--- src/rtl/cpu_mem_pkg.sv ---
// Shared types for the unified memory port arbiter: FSM state, port owner and latched request payload.
package cpu_mem_pkg;

  typedef enum logic [1:0] {
    IDLE = 2'd0,
    REQ  = 2'd1,
    RESP = 2'd2
  } arb_state_t;

  typedef enum logic {
    OWN_IF = 1'b0,
    OWN_D  = 1'b1
  } arb_owner_t;

  typedef struct packed {
    logic        we;
    logic [3:0]  be;
    logic [31:0] addr;
    logic [31:0] wdata;
  } mem_req_t;

  // Fetches are always full-word reads.
  localparam logic [3:0] FETCH_BE = 4'b1111;

endpackage

--- src/rtl/mem_port_arbiter_if.sv ---
// Fetch port, data port and memory-side handshake of the arbiter; slave = arbiter view, master = environment view.
interface mem_port_arbiter_if;
  logic        if_req;
  logic [31:0] if_addr;
  logic        if_gnt;
  logic        if_rvalid;
  logic [31:0] if_rdata;

  logic        d_req;
  logic        d_we;
  logic [3:0]  d_be;
  logic [31:0] d_addr;
  logic [31:0] d_wdata;
  logic        d_gnt;
  logic        d_rvalid;
  logic [31:0] d_rdata;

  logic        mem_req;
  logic        mem_we;
  logic [3:0]  mem_be;
  logic [31:0] mem_addr;
  logic [31:0] mem_wdata;
  logic        mem_ack;
  logic        mem_rvalid;
  logic [31:0] mem_rdata;

  logic        busy;

  modport slave (
    input  if_req, if_addr, d_req, d_we, d_be, d_addr, d_wdata,
    input  mem_ack, mem_rvalid, mem_rdata,
    output if_gnt, if_rvalid, if_rdata, d_gnt, d_rvalid, d_rdata,
    output mem_req, mem_we, mem_be, mem_addr, mem_wdata, busy
  );

  modport master (
    output if_req, if_addr, d_req, d_we, d_be, d_addr, d_wdata,
    output mem_ack, mem_rvalid, mem_rdata,
    input  if_gnt, if_rvalid, if_rdata, d_gnt, d_rvalid, d_rdata,
    input  mem_req, mem_we, mem_be, mem_addr, mem_wdata, busy
  );
endinterface

--- src/rtl/mem_arb_pick.sv ---
// Combinational fetch/data winner selection; data has priority. With IF_STARVE_GUARD_EN a counter of
// fetch losses forces a fetch win after STARVE_MAX consecutive losses. Zero latency, no backpressure of its own.
module mem_arb_pick #(
  parameter int STARVE_MAX = 4,
  parameter int CNT_W      = 3
) (
`ifdef IF_STARVE_GUARD_EN
  input  logic clk,
  input  logic rst,
`endif
  input  logic arb_en_i,
  input  logic if_req_i,
  input  logic d_req_i,
  output logic if_win_o,
  output logic d_win_o
);

  if ((2 ** CNT_W) <= STARVE_MAX) begin : g_bad_cnt_w
    $error("mem_arb_pick: CNT_W too narrow to hold STARVE_MAX");
  end

`ifdef IF_STARVE_GUARD_EN
  logic [CNT_W-1:0] cnt_q, cnt_d;
  logic             force_if;

  assign force_if = (cnt_q == CNT_W'(STARVE_MAX));

  always_comb begin
    if_win_o = arb_en_i & if_req_i & (~d_req_i | force_if);
    d_win_o  = arb_en_i & d_req_i & ~(if_req_i & force_if);
    cnt_d    = cnt_q;
    // Only contested arbitrations that fetch loses count toward starvation.
    if (if_win_o) begin
      cnt_d = '0;
    end else if (d_win_o & if_req_i) begin
      cnt_d = cnt_q + CNT_W'(1);
    end
  end

  always_ff @(posedge clk) begin
    if (rst) begin
      cnt_q <= '0;
    end else begin
      cnt_q <= cnt_d;
    end
  end
`else
  always_comb begin
    if_win_o = arb_en_i & if_req_i & ~d_req_i;
    d_win_o  = arb_en_i & d_req_i;
  end
`endif

endmodule

--- src/rtl/mem_port_arbiter.sv ---
// Single-ported I/D memory arbiter: one transaction at a time, gnt in IDLE, rvalid earliest one cycle after gnt.
// Losing requester simply stays pending (no gnt). Optional fetch starvation guard: IF_STARVE_GUARD_EN.
module mem_port_arbiter
  import cpu_mem_pkg::*;
#(
  parameter int STARVE_MAX = 4,
  parameter int CNT_W      = 3
) (
  input  logic                clk,
  input  logic                rst,
  mem_port_arbiter_if.slave   bus
);

  arb_state_t state_q, state_d;
  arb_owner_t owner_q, owner_d;
  mem_req_t   pay_q, pay_d;

  logic arb_en;
  logic if_win, d_win;
  logic deliver;
  logic busy;

  assign arb_en = (state_q == IDLE) & ~rst;

  mem_arb_pick #(
    .STARVE_MAX (STARVE_MAX),
    .CNT_W      (CNT_W)
  ) u_pick (
`ifdef IF_STARVE_GUARD_EN
    .clk        (clk),
    .rst        (rst),
`endif
    .arb_en_i   (arb_en),
    .if_req_i   (bus.if_req),
    .d_req_i    (bus.d_req),
    .if_win_o   (if_win),
    .d_win_o    (d_win)
  );

  always_comb begin
    state_d = state_q;
    owner_d = owner_q;
    pay_d   = pay_q;
    case (state_q)
      IDLE: begin
        if (d_win) begin
          state_d = REQ;
          owner_d = OWN_D;
          pay_d   = '{we: bus.d_we, be: bus.d_be, addr: bus.d_addr, wdata: bus.d_wdata};
        end else if (if_win) begin
          state_d = REQ;
          owner_d = OWN_IF;
          pay_d   = '{we: 1'b0, be: FETCH_BE, addr: bus.if_addr, wdata: 32'h0};
        end
      end
      REQ: begin
        if (bus.mem_ack) begin
          state_d = bus.mem_rvalid ? IDLE : RESP;
        end
      end
      RESP: begin
        if (bus.mem_rvalid) begin
          state_d = IDLE;
        end
      end
      default: state_d = IDLE;
    endcase
  end

  always_ff @(posedge clk) begin
    if (rst) begin
      state_q <= IDLE;
      owner_q <= OWN_IF;
      pay_q   <= '0;
    end else begin
      state_q <= state_d;
      owner_q <= owner_d;
      pay_q   <= pay_d;
    end
  end

  // A response arriving while reset is asserted belongs to an abandoned transaction.
  assign deliver = ~rst & bus.mem_rvalid &
                   (((state_q == REQ) & bus.mem_ack) | (state_q == RESP));
  assign busy    = (state_q != IDLE);

  assign bus.if_gnt    = if_win;
  assign bus.d_gnt     = d_win;
  assign bus.if_rvalid = deliver & (owner_q == OWN_IF);
  assign bus.d_rvalid  = deliver & (owner_q == OWN_D);
  assign bus.if_rdata  = (~rst & busy & (owner_q == OWN_IF)) ? bus.mem_rdata : 32'h0;
  assign bus.d_rdata   = (~rst & busy & (owner_q == OWN_D))  ? bus.mem_rdata : 32'h0;

  assign bus.mem_req   = (state_q == REQ);
  assign bus.mem_we    = pay_q.we;
  assign bus.mem_be    = pay_q.be;
  assign bus.mem_addr  = pay_q.addr;
  assign bus.mem_wdata = pay_q.wdata;
  assign bus.busy      = busy;

endmodule

--- src/flat_wrapper.sv ---
// flat-port wrapper written by rule: the top's interface ports become plain ports
module mem_port_arbiter_flat import cpu_mem_pkg::*;
#(
  parameter int STARVE_MAX = 4,
  parameter int CNT_W      = 3
)
  (clk, rst, bus_if_req, bus_if_addr, bus_d_req, bus_d_we, bus_d_be, bus_d_addr, bus_d_wdata, bus_mem_ack, bus_mem_rvalid, bus_mem_rdata, bus_if_gnt, bus_if_rvalid, bus_if_rdata, bus_d_gnt, bus_d_rvalid, bus_d_rdata, bus_mem_req, bus_mem_we, bus_mem_be, bus_mem_addr, bus_mem_wdata, bus_busy);
  mem_port_arbiter_if bus_i ();
  input  logic clk;
  input  logic rst;
  input wire logic [$bits(bus_i.if_req)-1:0] bus_if_req;
  input wire logic [$bits(bus_i.if_addr)-1:0] bus_if_addr;
  input wire logic [$bits(bus_i.d_req)-1:0] bus_d_req;
  input wire logic [$bits(bus_i.d_we)-1:0] bus_d_we;
  input wire logic [$bits(bus_i.d_be)-1:0] bus_d_be;
  input wire logic [$bits(bus_i.d_addr)-1:0] bus_d_addr;
  input wire logic [$bits(bus_i.d_wdata)-1:0] bus_d_wdata;
  input wire logic [$bits(bus_i.mem_ack)-1:0] bus_mem_ack;
  input wire logic [$bits(bus_i.mem_rvalid)-1:0] bus_mem_rvalid;
  input wire logic [$bits(bus_i.mem_rdata)-1:0] bus_mem_rdata;
  output wire logic [$bits(bus_i.if_gnt)-1:0] bus_if_gnt;
  output wire logic [$bits(bus_i.if_rvalid)-1:0] bus_if_rvalid;
  output wire logic [$bits(bus_i.if_rdata)-1:0] bus_if_rdata;
  output wire logic [$bits(bus_i.d_gnt)-1:0] bus_d_gnt;
  output wire logic [$bits(bus_i.d_rvalid)-1:0] bus_d_rvalid;
  output wire logic [$bits(bus_i.d_rdata)-1:0] bus_d_rdata;
  output wire logic [$bits(bus_i.mem_req)-1:0] bus_mem_req;
  output wire logic [$bits(bus_i.mem_we)-1:0] bus_mem_we;
  output wire logic [$bits(bus_i.mem_be)-1:0] bus_mem_be;
  output wire logic [$bits(bus_i.mem_addr)-1:0] bus_mem_addr;
  output wire logic [$bits(bus_i.mem_wdata)-1:0] bus_mem_wdata;
  output wire logic [$bits(bus_i.busy)-1:0] bus_busy;
  assign bus_i.if_req = bus_if_req;
  assign bus_i.if_addr = bus_if_addr;
  assign bus_i.d_req = bus_d_req;
  assign bus_i.d_we = bus_d_we;
  assign bus_i.d_be = bus_d_be;
  assign bus_i.d_addr = bus_d_addr;
  assign bus_i.d_wdata = bus_d_wdata;
  assign bus_i.mem_ack = bus_mem_ack;
  assign bus_i.mem_rvalid = bus_mem_rvalid;
  assign bus_i.mem_rdata = bus_mem_rdata;
  assign bus_if_gnt = bus_i.if_gnt;
  assign bus_if_rvalid = bus_i.if_rvalid;
  assign bus_if_rdata = bus_i.if_rdata;
  assign bus_d_gnt = bus_i.d_gnt;
  assign bus_d_rvalid = bus_i.d_rvalid;
  assign bus_d_rdata = bus_i.d_rdata;
  assign bus_mem_req = bus_i.mem_req;
  assign bus_mem_we = bus_i.mem_we;
  assign bus_mem_be = bus_i.mem_be;
  assign bus_mem_addr = bus_i.mem_addr;
  assign bus_mem_wdata = bus_i.mem_wdata;
  assign bus_busy = bus_i.busy;
  mem_port_arbiter #(.STARVE_MAX(STARVE_MAX), .CNT_W(CNT_W)) u_core (.clk(clk), .rst(rst), .bus(bus_i));
endmodule
--- config.mk ---
export PLATFORM = ihp-sg13g2
export DESIGN_NAME = mem_port_arbiter_flat
export DESIGN_NICKNAME = d
export VERILOG_FILES = /design/src/rtl/cpu_mem_pkg.sv /design/src/rtl/mem_port_arbiter_if.sv /design/src/rtl/mem_arb_pick.sv /design/src/rtl/mem_port_arbiter.sv /design/src/flat_wrapper.sv
export SDC_FILE = /design/constraint.sdc
export NUM_CORES = 1
export LEC_CHECK = 0
export ABC_AREA = 1
export BUFFER_PORTS_ARGS = -buffer_cell sg13g2_buf_2
export CAP_MARGIN = 40
export CORE_MARGIN = 20
export CORE_UTILIZATION = 45
export CTS_BUF_LIST = sg13g2_buf_4
export DETAILED_ROUTE_END_ITERATION = 10
export PLACE_DENSITY = 0.9
export SYNTH_ARGS = -nofsm -noshare
export SYNTH_HDL_FRONTEND = slang
export SYNTH_SLANG_ARGS = --single-unit
--- constraint.sdc ---
create_clock -name clk -period 1 [get_ports clk]
set_input_delay 0.1 -clock clk [delete_from_list [all_inputs] [get_ports clk]]
set_output_delay 0.1 -clock clk [all_outputs]
set_load 0.02 [all_outputs]
==> summary.txt <==
Synthesis
  • Mux cell area share after synthesis: 0%
  • Warning count from the yosys run: 1
  • Top post-synthesis cells by area: dfrbpq_1 (47%), nand2_1 (9.9%), a21oi_1 (8.7%)
  • Yosys top cell area share: 47.4%
  • Seq cells post-synth: between 70 and 80
  • Simple-gate share of the synthesized area: 30.2%
  • Post-synth top area cell: dfrbpq_1
  • Sequential share of the synthesized area: between 40% and 50%
  • Synth Flop Type: dfrbpq_1
  • Compound-Gate Fraction of Synth Area: under 10%
  • Most common cell in the netlist: nand2_1
  • Syn avg cell area: approximately 14 µm²
  • Post-synth top cells: nand2_1 (102), inv_1 (74), dfrbpq_1 (72), a21oi_1 (71), nor2_1 (68)
  • Largest family of logic cells by synthesized area: simple AND/OR/NAND/NOR gates
  • Mapped Cells: 549
  • Netlist cell types: 19
  • XOR/XNOR Fraction of Synth Area: 0%
  • Mapped cell area: 0.00744 mm²

Worst setup path
  • Buffers plus inverters on the worst setup path: 3
  • Type of origin of the critical path: flop
  • CP Max Fanout: 3
  • CP Class: reg2out
  • Critical path cell sequence: buf_2, inv_1, o21ai_1, nand2_2, nor2_2, buf_8
  • WP data required: approximately 900 ps
  • Crit end category: primary output
  • Critical path data arrival time: approximately 1100 ps
  • Slowest CP cell: dfrbpq_1
  • CP top delay family: buffers and inverters
  • CP max stage delay: roughly 200 ps

Cells and area
  • Fraction of layout cells with a size suffix above 1: roughly half
  • ANT cells: 0
  • Multi-input gate area: between 0.003 and 0.004 mm²
  • Post-Layout Inst Area: ~0.014 mm²
  • FILL cells: approximately 480
  • Post-layout util: 86.6%
  • Reg area: about 0.0035 mm²
  • Nets: roughly 1100
  • P&R area growth vs syn: 86.1%
  • Non-Filler Instances: roughly 1000

Min path
  • HP Class: in2reg

Timing
  • Clk_skew: 6.15 ps
  • Final worst path period share: 123%
  • Fmax: between 0.8 and 0.9 GHz
  • Fin crit period: 1230 ps
  • Slew margin rel.: roughly 89%
  • Final hold violation count: 0
  • Count of pins over their slew limit: 0
  • Worst Tran Pin Value: 275 ps
  • Worst hold margin: between 30 and 40 ps
  • Max-fanout violation count: 1
  • Final setup fails: 138
  • RSZ-0062 raised after global routing: yes
  • Final WS setup: -233 ps
  • Setup TNS: -21050 ps

Global routing
  • Global-route wire length before repair: 38.9 mm
  • All-Layer GR Usage: between 10 and 15%
  • Pin count of the biggest net entering global routing: 17
  • Number of global-route vias before repair: roughly 5200
  • Initial antenna violation count: 0
  • Congestion Overflow GR: 0

Route
  • Drt first pass iters: 4
  • DR iter-0 viols: slightly below 500
  • Routed WL per cell: approximately 31 µm
  • Overall routed net length: approximately 31 mm
  • DR vias: 5676
  • Drt drc: 0
  • Post-route ant nets: 0
  • Via-per-instance ratio: 5.62

Die
  • Die area: roughly 0.028 mm²
  • IO Pins: between 200 and 300
  • Number of placement rows: 33
  • Tapcells: 0
  • Die height: around 170 µm
  • Chip width: 169 µm
  • Core Region: about 0.016 mm²
  • Initial Util: 46.5%

Placement
  • IO buf count: roughly 280
  • GPL Wtd Cong: roughly 0.62
  • Placed Area: 0.0109 mm²
  • Placed cell count: between 900 and 1000
  • Dpl hpwl: between 20 and 25 mm
  • Place WS: -46.5 ps

Flow run
  • Max Cap Violations: 0

Status
  • Failing checks: fanout limit, setup timing
  • Status: complete, but fails checks

Clocking
  • CTS buffer count: 17
  • Htree depth: 4
  • Clock Tree Buf Depth: 2
  • Worst-skew pair later-pin latency: 280 ps
  • Root Buffer Master: buf_4
  • Clock sinks: 72
  • CTS tree: built
  • Clock slew at reported path FFs: about 40 ps

Power and ir drop
  • Static Leak: 305 nW
  • Power Total: just over 7 mW
  • Power Density: between 500 and 600 mW/mm²
  • VDD IR max: 0.0147 V
[cell usage in the layout, fill, tap and decap left out]
cell | netlist | routed
dfrbpq_2 | 0 | 1
nand2b_1 | 36 | 36
dlygate4sd3_1 | 0 | 33
buf_8 | 3 | 67
dfrbpq_1 | 72 | 71
inv_4 | 1 | 2
nand2_1 | 102 | 60
nor3_2 | 0 | 1
o21ai_1 | 6 | 6
buf_1 | 17 | 43
nand3_1 | 34 | 34
inv_2 | 2 | 3
tiehi | 1 | 72
nor2_2 | 1 | 64
inv_1 | 74 | 80
buf_16 | 0 | 18
a21oi_2 | 1 | 33
nor2_1 | 68 | 5
buf_4 | 16 | 22
buf_2 | 10 | 245
nand4_1 | 33 | 33
a21oi_1 | 71 | 39
nand2_2 | 0 | 42
[area by class of cell]
cell class                      count  area share, %
Multi-Input combinational cell    353           25.5
Clock buffer                       17           1.78
Clock inverter                      8          0.315
Inverter                           77           3.15
Timing Repair Buffer              411           40.0
Tie cell                           72           3.77
Sequential cell                    72           25.5
[worst reg2reg max path: cells and delay by family, from the launching register on]
family / cells / stage delay, ps
buffers and inverters: 4 / 400
DFF: 1 / 200
AOI/OAI and AO/OA: 1 / 100
and+or+nand+nor: 4 / 390
[registers in the layout (all words and copies together) (netlist names)]
register,cells
u_core.bus.mem_wdata,32
u_core.bus.mem_we,1
u_core.bus.mem_be,4
u_core.owner_q,1
u_core.state_q,2
u_core.bus.mem_addr,32
[power breakdown]
part,switching [mW],total [mW],internal [mW]
logic,0.822,1.68,0.855
registers,0.0681,4.16,4.09
clock network,0.723,1.37,0.643
total,1.61,7.21,5.59
[layer usage]
| metal | track usage [%] | vias to the layer above | wire, µm |
|---|---|---|---|
| Metal3 | 17.3 | 399 | 12000 |
| Metal2 | 33.3 | 2625 | 16400 |
| Metal5 | 0 | - | 20 |
| Metal4 | 0.643 | 6 | 2910 |
| Metal1 | - | 2646 | - |
[kinds of logic (layout without fill, tap and decap cells)]
logic type      after synthesis  in the layout
simple gates                275            275
buf+inv                     123            513
compound gates               78             78
flops                        72             72
other cells                   1             72
[worst paths after layout]
check                                         start  cells after the start                              endpoint  slack, ps
setup / recovery     u_core.state_q[1]$_SDFFE_PP0P_                      6                          bus_d_rvalid       -230
hold / removal                          bus_d_be[0]                      3     u_core.bus.mem_be[0]$_SDFFE_PP0P_         30
setup reg to reg     u_core.state_q[1]$_SDFFE_PP0P_                      9  u_core.bus.mem_addr[27]$_SDFFE_PP0P_       -210
hold reg to reg   u_core.bus.mem_be[3]$_SDFFE_PP0P_                      2     u_core.bus.mem_be[3]$_SDFFE_PP0P_        300
[repair_timing]
action / 4_1_cts / 5_1_grt
pin swaps: 15 / 42
gates resized for setup: 118 / 142
setup endpoints to repair: 101 / 139
hold endpoints to repair: 30 / 3
gates cloned: 0 / 0
hold buffers: 30 / 3
setup buffers: 15 / 6
Note: power is estimated with default switching activity, not from simulation.
